## src/rtl/if_fetch_stage_if.sv

```systemverilog
// Instruction-memory bus between the IF stage (master) and imem (slave).
// imem_ack may be asserted combinationally in the same cycle as imem_req.
interface if_fetch_stage_if;
    logic        imem_req;
    logic [31:0] imem_addr;
    logic        imem_ack;
    logic [31:0] imem_rdata;

    modport master (
        output imem_req,
        output imem_addr,
        input  imem_ack,
        input  imem_rdata
    );

    modport slave (
        input  imem_req,
        input  imem_addr,
        output imem_ack,
        output imem_rdata
    );
endinterface

```

## src/rtl/if_fetch_stage.sv

```systemverilog
// IF stage of the 5-stage RV32 pipeline: PC register, imem request/ack handshake
// and the IF/ID pipeline register. Tolerates variable imem latency and parks a
// returned instruction in a holding buffer while ID is stalled.
// Optional feature: define IF_PERF_CNT_EN to build the fetch/bubble counters;
// otherwise cnt_fetch and cnt_bubble are tied to zero.
module if_fetch_stage #(
    parameter logic [31:0] RESET_PC = 32'h0000_0000,
    parameter logic [31:0] NOP_INST = 32'h0000_0013
) (
    input  logic             clk,
    input  logic             rst,
    input  logic             PC_EN_IF,
    input  logic             reg_FD_EN,
    input  logic             reg_FD_stall,
    input  logic             reg_FD_flush,
    input  logic [31:0]      PC_branch_ID,
    if_fetch_stage_if.master imem,
    output logic [31:0]      PC_IF,
    output logic [31:0]      PC_ID,
    output logic [31:0]      inst_ID,
    output logic             valid_ID,
    output logic             fetch_busy,
    output logic [31:0]      cnt_fetch,
    output logic [31:0]      cnt_bubble
);

    typedef enum logic [1:0] {
        StFetch,
        StHold,
        StDiscard
    } state_e;

    state_e      state_q, state_d;
    logic [31:0] pc_q, pc_d;
    logic [31:0] buf_q, buf_d;
    logic [31:0] tgt_q, tgt_d;
    logic [31:0] pc_id_q;
    logic [31:0] inst_id_q;
    logic        valid_id_q;

    logic        req;
    logic        wr_en;
    logic        flush_eff;
    logic        advance;
    logic        id_load;
    logic        id_bubble;
    logic [31:0] id_data;

    // A stalled or disabled IF/ID register swallows any flush.
    assign wr_en     = reg_FD_EN & ~reg_FD_stall;
    assign flush_eff = wr_en & reg_FD_flush;
    assign advance   = wr_en & PC_EN_IF;

    // Next-state, PC redirect and IF/ID load decisions.
    always_comb begin
        state_d   = state_q;
        pc_d      = pc_q;
        buf_d     = buf_q;
        tgt_d     = tgt_q;
        req       = 1'b0;
        id_load   = 1'b0;
        id_bubble = 1'b0;
        id_data   = imem.imem_rdata;

        unique case (state_q)
            StFetch: begin
                req = 1'b1;
                if (flush_eff) begin
                    id_bubble = 1'b1;
                    if (imem.imem_ack) begin
                        pc_d = PC_branch_ID;
                    end else begin
                        // Request in flight: let it finish, redirect afterwards.
                        tgt_d   = PC_branch_ID;
                        state_d = StDiscard;
                    end
                end else if (imem.imem_ack) begin
                    if (advance) begin
                        id_load = 1'b1;
                        pc_d    = pc_q + 32'd4;
                    end else begin
                        buf_d   = imem.imem_rdata;
                        state_d = StHold;
                    end
                end else if (advance) begin
                    id_bubble = 1'b1;
                end
            end
            StHold: begin
                id_data = buf_q;
                if (flush_eff) begin
                    id_bubble = 1'b1;
                    pc_d      = PC_branch_ID;
                    state_d   = StFetch;
                end else if (advance) begin
                    id_load = 1'b1;
                    pc_d    = pc_q + 32'd4;
                    state_d = StFetch;
                end
            end
            StDiscard: begin
                req = 1'b1;
                if (flush_eff) begin
                    id_bubble = 1'b1;
                    if (imem.imem_ack) begin
                        pc_d    = PC_branch_ID;
                        state_d = StFetch;
                    end else begin
                        tgt_d = PC_branch_ID;
                    end
                end else begin
                    if (advance) begin
                        id_bubble = 1'b1;
                    end
                    // Completing the stale request always redirects, so the
                    // dropped address is never re-fetched.
                    if (imem.imem_ack) begin
                        pc_d    = tgt_q;
                        state_d = StFetch;
                    end
                end
            end
            default: begin
                state_d = StFetch;
            end
        endcase
    end

    // FSM, PC, holding buffer and redirect target registers.
    always_ff @(posedge clk) begin
        if (rst) begin
            state_q <= StFetch;
            pc_q    <= RESET_PC;
            buf_q   <= 32'h0;
            tgt_q   <= 32'h0;
        end else begin
            state_q <= state_d;
            pc_q    <= pc_d;
            buf_q   <= buf_d;
            tgt_q   <= tgt_d;
        end
    end

    // IF/ID pipeline register; a bubble keeps PC_ID and clears valid.
    always_ff @(posedge clk) begin
        if (rst) begin
            pc_id_q    <= 32'h0;
            inst_id_q  <= NOP_INST;
            valid_id_q <= 1'b0;
        end else if (id_load) begin
            pc_id_q    <= pc_q;
            inst_id_q  <= id_data;
            valid_id_q <= 1'b1;
        end else if (id_bubble) begin
            inst_id_q  <= NOP_INST;
            valid_id_q <= 1'b0;
        end
    end

`ifdef IF_PERF_CNT_EN
    logic [31:0] cnt_fetch_q;
    logic [31:0] cnt_bubble_q;

    // Performance counters; loads already require reg_FD_EN so they freeze with it.
    always_ff @(posedge clk) begin
        if (rst) begin
            cnt_fetch_q  <= 32'h0;
            cnt_bubble_q <= 32'h0;
        end else begin
            if (id_load) begin
                cnt_fetch_q <= cnt_fetch_q + 32'd1;
            end
            if (id_bubble) begin
                cnt_bubble_q <= cnt_bubble_q + 32'd1;
            end
        end
    end

    assign cnt_fetch  = cnt_fetch_q;
    assign cnt_bubble = cnt_bubble_q;
`else
    assign cnt_fetch  = 32'h0;
    assign cnt_bubble = 32'h0;
`endif

    // No request leaves the stage during a reset cycle.
    assign imem.imem_req  = req & ~rst;
    assign imem.imem_addr = {pc_q[31:2], 2'b00};
    assign fetch_busy     = req & ~rst & ~imem.imem_ack;

    assign PC_IF    = pc_q;
    assign PC_ID    = pc_id_q;
    assign inst_ID  = inst_id_q;
    assign valid_ID = valid_id_q;

endmodule

```

## src/flat_wrapper.sv

```systemverilog
// flat-port wrapper written by rule: the top's interface ports become plain ports
module if_fetch_stage_flat 
#(
    parameter logic [31:0] RESET_PC = 32'h0000_0000,
    parameter logic [31:0] NOP_INST = 32'h0000_0013
)
  (clk, rst, PC_EN_IF, reg_FD_EN, reg_FD_stall, reg_FD_flush, PC_branch_ID, PC_IF, PC_ID, inst_ID, valid_ID, fetch_busy, cnt_fetch, cnt_bubble, imem_imem_req, imem_imem_addr, imem_imem_ack, imem_imem_rdata);
  if_fetch_stage_if imem_i ();
  input  logic clk;
  input  logic rst;
  input  logic PC_EN_IF;
  input  logic reg_FD_EN;
  input  logic reg_FD_stall;
  input  logic reg_FD_flush;
  input  logic [31:0] PC_branch_ID;
  output logic [31:0] PC_IF;
  output logic [31:0] PC_ID;
  output logic [31:0] inst_ID;
  output logic valid_ID;
  output logic fetch_busy;
  output logic [31:0] cnt_fetch;
  output logic [31:0] cnt_bubble;
  output wire logic [$bits(imem_i.imem_req)-1:0] imem_imem_req;
  output wire logic [$bits(imem_i.imem_addr)-1:0] imem_imem_addr;
  input wire logic [$bits(imem_i.imem_ack)-1:0] imem_imem_ack;
  input wire logic [$bits(imem_i.imem_rdata)-1:0] imem_imem_rdata;
  assign imem_imem_req = imem_i.imem_req;
  assign imem_imem_addr = imem_i.imem_addr;
  assign imem_i.imem_ack = imem_imem_ack;
  assign imem_i.imem_rdata = imem_imem_rdata;
  if_fetch_stage #(.RESET_PC(RESET_PC), .NOP_INST(NOP_INST)) u_core (.clk(clk), .rst(rst), .PC_EN_IF(PC_EN_IF), .reg_FD_EN(reg_FD_EN), .reg_FD_stall(reg_FD_stall), .reg_FD_flush(reg_FD_flush), .PC_branch_ID(PC_branch_ID), .imem(imem_i), .PC_IF(PC_IF), .PC_ID(PC_ID), .inst_ID(inst_ID), .valid_ID(valid_ID), .fetch_busy(fetch_busy), .cnt_fetch(cnt_fetch), .cnt_bubble(cnt_bubble));
endmodule
```

## config.mk

```make
export PLATFORM = asap7
export DESIGN_NAME = if_fetch_stage_flat
export DESIGN_NICKNAME = d
export VERILOG_FILES = /design/src/rtl/if_fetch_stage_if.sv /design/src/rtl/if_fetch_stage.sv /design/src/flat_wrapper.sv
export SDC_FILE = /design/constraint.sdc
export NUM_CORES = 1
export LEC_CHECK = 0
export BUFFER_PORTS_ARGS = -buffer_cell BUFx4_ASAP7_75t_R
export CAP_MARGIN = 5
export CORE_ASPECT_RATIO = 1.75
export CORE_MARGIN = 1
export CORE_UTILIZATION = 39
export CORNER = BC
export DETAILED_ROUTE_END_ITERATION = 7
export PLACE_DENSITY_LB_ADDON = 0.05
export SLEW_MARGIN = 20
export SYNTH_ARGS = -nofsm -noshare
export SYNTH_HDL_FRONTEND = slang
export SYNTH_SLANG_ARGS = --single-unit
```

## constraint.sdc

```tcl
# times in ps, capacitances in fF
create_clock -name clk -period 315 [get_ports clk]
set_input_delay 94.5 -clock clk [delete_from_list [all_inputs] [get_ports clk]]
set_output_delay 94.5 -clock clk [all_outputs]
set_load 1 [all_outputs]
```

==> results of run 1 <==
-- cells in the mapped netlist (9+ instances only) --
library cell  count
OA211x2         136
AO32x1            9
OA21x2           66
AND2x2           23
OA222x2          10
OR5x1            14
NAND2x1         141
OAI21x1          11
DFFHQNx1        163
OR2x2            14
BUFx2           174
AOI21x1          13
OR4x1            19
NOR2x1           45
OR3x1            29
INVx1           132
AND3x1           13
AO21x1           42
-- where the power goes --
group / leakage [nW] / switching [W] / internal, W
clock network: 7.90 / 0.000379 / 0.000674
logic: 73.7 / 0.000168 / 0.000177
registers: 26.6 / 0.0000328 / 0.000838
total: 108 / 0.000580 / 0.00169
-- metal layers --
| layer | GRT usage (%) | up-vias |
|---|---|---|
| M4 | 3.46 | 114 |
| M2 | 21.3 | 5361 |
| M3 | 19.8 | 580 |
| M5 | 3.04 | 0 |
| M1 | - | 3897 |
| M6 | 0 | 0 |
| M7 | 0 | - |
-- through the flow --
| stage | hold WS (ps) | cell area [µm²] | worst slack, ps | utilization (%) | std cells |
|---|---|---|---|---|---|
| 2_1_floorplan | 50.1 | 134 | 26.6 | - | 1168 |
| 3_3_place_gp | 51.4 | 150 | 10.7 | 45.3 | 1403 |
| 3_5_place_dp | 51.2 | 150 | 10.0 | 45.3 | 1403 |
| 4_1_cts | 50.7 | 159 | 27.0 | 47.9 | 1434 |
| 5_1_grt | 53.0 | 159 | 24.3 | 47.9 | 1434 |
| 6_report | 51.5 | 159 | 25.7 | 47.9 | 1434 |
-- tightest hold or removal path: stages (launching register included) --
cell	delay [ps]
DFFHQNx1	34
INVx1	7
OA211x2	21
-- cell type report --
| class | instances | share of cell area (%) |
|---|---|---|
| tie cells | 66 | 1.82 |
| repair buffers | 238 | 15.3 |
| multi-input cells | 626 | 40.7 |
| clock inverters | 9 | 0.953 |
| flip-flops and latches | 163 | 29.9 |
| inverters | 132 | 3.64 |
| clock buffers | 22 | 4.46 |
| well taps | 178 | 3.26 |
-- sequential cells by signal, summed over array words and instances (netlist names) --
| register | cells |
|---|---|
| u_core.inst_ID | 32 |
| u_core.valid_ID | 1 |
| u_core.state_q | 2 |
| u_core.PC_ID | 32 |
| u_core.tgt_q | 32 |
| u_core.PC_IF | 32 |
| u_core.buf_q | 32 |
-- kinds of logic (layout without fill, tap and decap cells) --
kind of cell | after synthesis | count (layout)
and+or+nand+nor | 309 | 309
buffers and inverters | 313 | 401
adders and majority gates | 1 | 1
other | 1 | 66
AOI/OAI and AO/OA | 311 | 311
xor gates and xnor gates | 5 | 5
DFF | 163 | 163
-- worst max-delay path by stage --
stage          cells past startpoint     startpoint  slack (ps)           endpoint
2_1_floorplan                      9  imem_imem_ack          27   u_core.PC_ID[26]
3_3_place_gp                       8   reg_FD_stall          11  u_core.inst_ID[8]
3_5_place_dp                       8   reg_FD_stall          10  u_core.inst_ID[9]
4_1_cts                            5  imem_imem_ack          27         fetch_busy
5_1_grt                            5  imem_imem_ack          24         fetch_busy
6_report                           5  imem_imem_ack          26         fetch_busy
==> reports/results.tsv, run 1 <==
stage	metric	value	unit
logic_synthesis	yosys.area_share.simple	21.4	%
logic_synthesis	synth_comb_area_leader	compound AO/OA/AOI/OAI gates	
floorplan	die_h	26.3	µm
logic_synthesis	synth_ff_type	DFFHQNx1	
sta	setup_viol	0	
clock_network	cts_tree	done	
logic_synthesis	ys_seq_area_share	36.2	%
routing	first_pass_iters	4	
power_and_ir_drop	power.leakage	108	nW
status	status	finished, final reports clean	
floorplan	start_util	39.6	%
setup_path	worst_r2r_endpoint	u_core.PC_IF[28]	
global_route	grt_max_degree	118	
clock_network	clockBufferDepth	2	
setup_path	reg2reg_depth	6	
finish	ff_latch_area	47.5	µm²
sta	worstMarginPinSlew	209	ps
finish	final_common_cell	BUFx4	
floorplan	coreArea	332	µm²
sta	hold_violations	0	
clock_network	cts_inserted_buffers	17	
setup_path	path_cells	BUFx4, INVx1, BUFx3, AND3x1, BUFx4	
logic_synthesis	synth.avg_cell_area	0.119	µm²
finish	final_cell_mix	199 x BUFx4, 163 x DFFHQNx1, 141 x NAND2x1	
setup_path	slowest_stage	AND3x1	
global_route	grt_pass1_wl	5090	µm
logic_synthesis	netlist_area	131	µm²
routing	top_layer_used	M5	
place	portBuffers	199	
clock_network	cts-htree-levels	4	
routing	antenna_left	0	
floorplan	io_pins	266	
routing	drt-total-wl	3410	µm
routing	wl_per_cell	2.38	µm
logic_synthesis	synth_warnings	1	
setup_path	cpMostUsedCell	BUFx4	
logic_synthesis	synthArstFlopShare	0	%
place	dp_hpwl	2570	µm
clock_network	clk_transition_reported_paths	11	ps
place	gp_congestion	0.570	
logic_synthesis	synth_fa_ha_area_share	0.0998	%
routing	wl_m2	1310	µm
global_route	grt_util_all_layers	9.76	%
setup_path	r2r_start	u_core.PC_IF[17]	
power_and_ir_drop	ir_drop	0.00578	V
finish	multi_input_area	64.7	µm²
clock_network	worstSkewPairLatency	61	ps
logic_synthesis	syn-instance-count	1103	
setup_path	cp.required	221	ps
run	maxCapViolations	0	
setup_path	critPathCaptureType	primary output	
sta	period_needed	289	ps
sta	slew_viol_final	0	
power_and_ir_drop	p_per_area	14300	nW/µm²
routing	m3_wirelength	1680	µm
finish	diodes	0	
logic_synthesis	synth.area.top_cells	DFFHQNx1 36%, OA211x2 12%, BUFx2 9.7%, NAND2x1 9.4%, OA21x2 5.1%	
routing	drcViolationCount	0	
clock_network	cts_setup_buffers	0	
clock_network	cts-root-buf	BUFx8	
routing	via_per_inst	6.94	
power_and_ir_drop	finalPower	0.00227	W
finish	drive_gt1_share	43.1	%
sta	clock_skew	5.78	ps
setup_path	critPathMaxFanout	8	
logic_synthesis	synth_top_area_share	36.2	%
setup_path	crit_family	buffers and inverters	
min_path	hp-start	u_core.PC_ID[10]	
sta	relSlewSlack	34.6	%
min_path	holdPathStages	2	
finish	fillers	1759	
setup_path	cp-start-kind	primary input	
sta	fin_tns_setup	0	ps
finish	area.growth.synth_to_final	21.0	%
clock_network	cts_resized	0	
logic_synthesis	synth-seq-cells	163	
routing	via_count	9952	
routing	wl_m4	304	µm
floorplan	rows	89	
global_route	grt_pass1_vias	9057	
setup_path	path_buf_inv	4	
setup_path	cp.arrival	195	ps
finish	nNetsFinal	1315	
sta	period_share	91.9	%
logic_synthesis	synth_cell_types	36	
setup_path	crit_path_max_incr_delay	22	ps
logic_synthesis	synthXorXnorAreaFrac	0.610	%
setup_path	crit_type	in -> out	
floorplan	die_w	15.9	µm
clock_network	clkSinkCount	163	
clock_network	cts_hold_buf	0	
min_path	whs_endpoint	u_core.PC_ID[10]	
min_path	hold_path_class	reg -> reg	
floorplan	dieArea	417	µm²
logic_synthesis	synth_compound_area_share	27.1	%
global_route	grt_overflow_total	0	
setup_path	r2r_slack	51	ps
sta	fmax	3460	MHz
logic_synthesis	yosysTopAreaCell	DFFHQNx1	
sta	rsz0062_at_grt	no	
routing	drt-initial-drc-count	215	
No activity file was read; power rests on OpenSTA's default activity.
==> run 2, diff against run 1 <==
Clock period 315 ps to 235 ps, I/O delays scaled along.
==> run 2 against run 1 <==
Effect of this change: combinational power rose by 45%; setup slack worse by 20 ps; critical path depth rose by 2; clock skew is 0.39 ps higher; count of clock-buffer cells in the layout fell by 1; via count rose by 3.2%.
==> reports/results.tsv, run 2 (synthesis gave the netlist of run 1 again) <==
stage	metric	value	unit	change
routing	wl_m2	1340	µm	+2.3%
routing	wl_per_cell	2.32	µm	-2.2%
sta	rsz0062_at_grt	no		
setup_path	critPathCaptureType	flip-flop		
finish	area.growth.synth_to_final	25.6	%	
routing	antenna_left	0		unchanged
setup_path	reg2reg_depth	7		+1
clock_network	cts_inserted_buffers	17		unchanged
finish	finalNonFillerCells	1499		+4.5%
routing	first_pass_iters	4		unchanged
min_path	whs_endpoint	u_core.tgt_q[3]		
clock_network	cts-htree-levels	4		unchanged
finish	final_cell_mix	198 x BUFx4, 161 x DFFHQNx1, 140 x NAND2x1		
clock_network	worstSkewPairLatency	61	ps	about the same
setup_path	cp.arrival	279	ps	+84 ps
place	portBuffers	199		unchanged
clock_network	cts-root-buf	BUFx8		
routing	wl_m4	308	µm	+1.3%
setup_path	cp.required	285	ps	+64 ps
setup_path	slowest_stage	DFFHQNx2		
setup_path	worst_r2r_endpoint	u_core.buf_q[3]		
place	place_area	157	µm²	+4.3%
routing	drt-initial-drc-count	172		-20%
clock_network	clk_transition_reported_paths	15	ps	+3 ps
power_and_ir_drop	finalPower	0.00296	W	+30%
clock_network	cts_tree	done		
sta	period_share	97.4	%	
setup_path	r2r_slack	6	ps	-45 ps
routing	m3_wirelength	1740	µm	+3.5%
min_path	holdPathStages	2		unchanged
place	pre_cts_ws	-25.2	ps	-35.2 ps
place	gp_congestion	0.568		-0.42%
global_route	grt_pass1_wl	5220	µm	+2.5%
setup_path	crit_path_max_incr_delay	46	ps	+24 ps
sta	hold_violations	0		unchanged
min_path	hold_path_class	in -> reg		
floorplan	die_w	15.9	µm	unchanged
global_route	grt_max_degree	121		+2.5%
setup_path	crit_type	reg -> reg		
finish	drive_gt1_share	46.7	%	+3.6 points
global_route	grt_pass1_vias	9387		+3.6%
floorplan	io_pins	266		unchanged
finish	final_common_cell	BUFx4		
sta	period_needed	229	ps	
status	status	finished, final reports clean		
setup_path	critPathMaxFanout	38		+30
place	place_inst	1467		+4.6%
routing	drt-total-wl	3490	µm	+2.3%
sta	slew_viol_final	0		unchanged
finish	nNetsFinal	1379		+4.9%
place	dp_hpwl	2650	µm	+3.2%
routing	top_layer_used	M5		
setup_path	path_cells	BUFx3, BUFx3, NAND2x1, OR4x2, BUFx6f, NAND2x1, OA211x2		
min_path	hp-start	PC_branch_ID[3]		
finish	diodes	0		unchanged
sta	clock_skew	6.17	ps	+0.390 ps
run	maxCapViolations	0		unchanged
floorplan	rows	89		unchanged
sta	relSlewSlack	62.7	%	+28 points
setup_path	r2r_start	u_core.state_q[0]		
global_route	grt_overflow_total	0		unchanged
floorplan	start_util	39.6	%	unchanged
finish	final_core_utilization	49.7	%	+1.8 points
sta	worstMarginPinSlew	119	ps	-90.0 ps
routing	via_count	10300		+3.2%
power_and_ir_drop	power.leakage	117	nW	+7.8%
floorplan	coreArea	332	µm²	unchanged
setup_path	cp-start-kind	flip-flop		
sta	setup_ws	6.11	ps	-19.6 ps
routing	drcViolationCount	0		unchanged
clock_network	cts_hold_buf	0		unchanged
routing	via_per_inst	6.85		-1.2%
sta	fmax	4370	MHz	
floorplan	die_h	26.3	µm	unchanged
power_and_ir_drop	ir_drop	0.00690	V	+19%
clock_network	clkSinkCount	163		unchanged
sta	setup_viol	0		unchanged
finish	final_area	165	µm²	+3.8%
floorplan	dieArea	417	µm²	unchanged
power_and_ir_drop	p_per_area	17900	nW/µm²	+26%
clock_network	clockBufferDepth	2		unchanged
global_route	grt_util_all_layers	9.98	%	+0.22 points
## run 2: cell types whose count changed in the layout (fill, tap and decap cells not counted), sizes merged
cell / before / now
BUF: 260 / 323
INV: 138 / 141
CKINVDC: 3 / 2
## run 2: how the worst max path moves through the flow
| stage | end | start | slack [ps] | depth (start not counted) |
|---|---|---|---|---|
| 4_1_cts | PC_IF[3] | u_core.PC_IF[3] | 0.7 | 4 |
| 3_3_place_gp | u_core.PC_IF[28] | PC_EN_IF | -24 | 7 |
| 6_report | u_core.buf_q[3] | u_core.state_q[0] | 6 | 7 |
| 3_5_place_dp | u_core.buf_q[6] | reg_FD_stall | -25 | 8 |
| 2_1_floorplan | u_core.PC_IF[28] | u_core.PC_IF[17] | -5 | 8 |
| 5_1_grt | imem_imem_addr[28] | u_core.PC_IF[28] | 0.3 | 2 |
## run 2: timing repair
| item | 4_1_cts | 5_1_grt |
|---|---|---|
| resized for setup | 8 | 5 |
| pin swaps | 0 | 0 |
| setup buffers | 1 | 0 |
| endpoints found under the setup margin | 5 | 7 |
## run 2: layout make-up
class / instances / area [µm²]
clock inverter: 11 / 1.49
clock buffer: 21 / 6.21
fill: 1788 / 167
tap: 178 / 5.19
inverter: 132 / 5.88
timing repair buffer: 302 / 30.9
multi-input combinational: 626 / 65.0
sequential: 163 / 47.6
tie: 66 / 2.89
## run 2: metrics by stage
stage / hold WS (ps) / setup TNS [ps]
after global placement: 51.4 / -2172
after global routing: 31.8 / 0
final: 34.4 / 0
after CTS: 32.2 / 0
after floorplan: 50.0 / -5.11
after detailed placement: 51.1 / -2362
## run 2: critical path: cells and delay by family, from the launching register on
family                 cells  cell delay, ps
flip-flops                 1              46
buffers and inverters      3              61
AO/OA/AOI/OAI              1              21
AND/OR/NAND/NOR            3              69
## run 2: power by group
part | leakage [nW] | switching, W | total [W] | internal, W
Clock | 7.07 | 0.000510 | 0.00130 | 0.000788
Sequential | 26.6 | 0.0000384 | 0.00116 | 0.00112
Combinational | 82.9 | 0.000238 | 0.000500 | 0.000262
Total | 117 | 0.000787 | 0.00296 | 0.00217
## run 2: per-layer routing
metal	GRT usage [%]	vias up
M1	-	4026
M2	21.7	5549
M3	20.5	587
M4	3.69	113
M5	2.71	0
M6	0	0
M7	0	-
==> run 3, diff against run 2 <==
Settings changed: BUFFER_PORTS_ARGS -buffer_cell BUFx4_ASAP7_75t_R to unset, DONT_BUFFER_PORTS set to 1.
==> run 3 against run 2 <==
Effect of this change: wire length fell by 1.8%; sequential share of layout area increased by 4.2 points; sequential power hardly changed; non-clock buffer count down 214; count of clock-buffer cells in the layout is 4 higher; via count decreased by 9.7%; cell count decreased by 14%; fmax shrank 0.92%; cell area shrank 13%.
==> reports/results.tsv, run 3 (synthesis gave the netlist of run 1 again) <==
stage	metric	value	unit	change
status	status	finished, final reports clean		
finish	final_cell_mix	163 x DFFHQNx1, 140 x NAND2x1, 136 x OA211x2		
floorplan	rows	89		unchanged
setup_path	cp-start-kind	flip-flop		
clock_network	cts_hold_buf	0		unchanged
sta	slew_viol_final	0		unchanged
routing	drcViolationCount	0		unchanged
sta	period_share	98.3	%	+0.90 points
floorplan	io_pins	266		unchanged
finish	ff_latch_area	47.5	µm²	about the same
finish	final_area	144	µm²	-13%
global_route	grt_max_degree	94		-22%
clock_network	worstSkewPairLatency	62	ps	about the same
floorplan	coreArea	332	µm²	unchanged
floorplan	dieArea	417	µm²	unchanged
floorplan	start_util	39.6	%	unchanged
sta	worstMarginPinSlew	126	ps	+7.27 ps
power_and_ir_drop	ir_drop	0.00676	V	-2.0%
floorplan	die_h	26.3	µm	unchanged
routing	via_count	9276		-9.7%
place	dp_hpwl	2600	µm	-1.9%
place	gp_congestion	0.556		-2.1%
routing	drt-total-wl	3420	µm	-1.8%
routing	drt-initial-drc-count	279		+62%
setup_path	crit_type	reg -> reg		
finish	nNetsFinal	1165		-16%
clock_network	cts_resized	0		-8
clock_network	cts_inserted_buffers	17		unchanged
power_and_ir_drop	power.leakage	97.7	nW	-16%
finish	multi_input_area	64.8	µm²	-0.29%
sta	relSlewSlack	60.5	%	-2.3 points
clock_network	clockBufferDepth	2		unchanged
routing	first_pass_iters	4		unchanged
sta	hold_violations	0		unchanged
global_route	grt_pass1_vias	8376		-11%
setup_path	r2r_start	u_core.PC_IF[9]		
power_and_ir_drop	p_per_area	20500	nW/µm²	+14%
setup_path	r2r_slack	4	ps	-2 ps
setup_path	reg2reg_depth	7		unchanged
routing	antenna_left	0		unchanged
global_route	grt_pass1_wl	4970	µm	-4.8%
setup_path	startpoint	u_core.PC_IF[9]		
min_path	hold_path_class	in -> reg		
clock_network	cts-htree-levels	4		unchanged
finish	fillers	1683		-5.9%
setup_path	worst_r2r_endpoint	u_core.PC_IF[30]		
sta	setup_viol	0		unchanged
place	place_area	136	µm²	-14%
run	maxCapViolations	0		unchanged
clock_network	cts_tree	done		
sta	fin_tns_setup	0	ps	unchanged
finish	area.growth.synth_to_final	9.52	%	
setup_path	cp.required	287	ps	+3 ps
setup_path	critPathMaxFanout	4		-89%
global_route	grt_overflow_total	0		unchanged
routing	wl_per_cell	2.67	µm	+15%
sta	fmax	4330	MHz	-0.92%
place	portBuffers	0		-100%
sta	rsz0062_at_grt	no		
sta	period_needed	231	ps	+2.12 ps
finish	diodes	0		unchanged
routing	via_per_inst	7.22		+5.4%
sta	clock_skew	5.50	ps	-0.668 ps
finish	drive_gt1_share	35.7	%	-11 points
clock_network	cts-root-buf	BUFx8		
floorplan	die_w	15.9	µm	unchanged
setup_path	critPathCaptureType	flip-flop		
clock_network	clk_transition_reported_paths	10	ps	-4 ps
clock_network	clkSinkCount	163		unchanged
finish	final_common_cell	DFFHQNx1		
setup_path	crit_end	u_core.PC_IF[30]		
setup_path	cp.arrival	283	ps	+5 ps
clock_network	cts_setup_buffers	0		-1
global_route	grt_util_all_layers	9.74	%	-0.25 points
-- run 3: metrics by stage --
stage | util, % | hold slack (ps) | total power (W) | cells | setup slack, ps
2_1_floorplan | - | 50.0 | 0.00154 | 1168 | -5.11
3_3_place_gp | 40.8 | 52.4 | 0.00157 | 1253 | -3.54
3_5_place_dp | 40.8 | 52.1 | 0.00157 | 1253 | -4.68
4_1_cts | 43.3 | 9.54 | 0.00297 | 1284 | 1.84
5_1_grt | 43.3 | 12.8 | 0.00303 | 1284 | 0.421
6_report | 43.3 | 16.1 | 0.00295 | 1284 | 3.99
-- run 3: routing by layer --
layer / part of all wire (%) / track usage [%] / routed length [µm]
M7: 0 / 0 / 0
M6: 0 / 0 / 0
M5: 2.9 / 2.64 / 98
M4: 11 / 5.08 / 390
M3: 50 / 19.9 / 1700
M2: 36 / 20.0 / 1240
-- run 3: report_power, final --
part | internal (W) | switching [W]
Combinational | 0.000173 | 0.000209
Sequential | 0.00112 | 0.0000370
Clock | 0.000915 | 0.000491
-- run 3: worst min path at each step --
stage                                  end  depth (start not counted)              from  slack, ps
final                      u_core.PC_IF[7]                          1               rst         16
after global routing      u_core.PC_IF[26]                          1               rst         13
after CTS                  u_core.PC_IF[7]                          1               rst         10
after detailed placement   u_core.valid_ID                          2   u_core.valid_ID         52
after global placement     u_core.valid_ID                          2   u_core.valid_ID         52
after floorplan           u_core.PC_IF[28]                          3  u_core.tgt_q[28]         50
-- run 3: area by class of cell --
type	count	share of cell area, %
tie cells	66	2.01
clock inverters	6	0.699
flip-flops and latches	163	33.0
inverters	132	4.05
clock buffers	25	5.10
repair buffers	88	6.48
multi-input cells	626	45.0
well taps	178	3.61
-- run 3: worst max-delay path, cell delays in order, from the launching register on --
cell      delay, ps
DFFHQNx1         37
OR3x1            26
OR4x2            38
OR3x1            32
BUFx6f           18
OR5x1            31
AO32x1           23
AO31x2           15
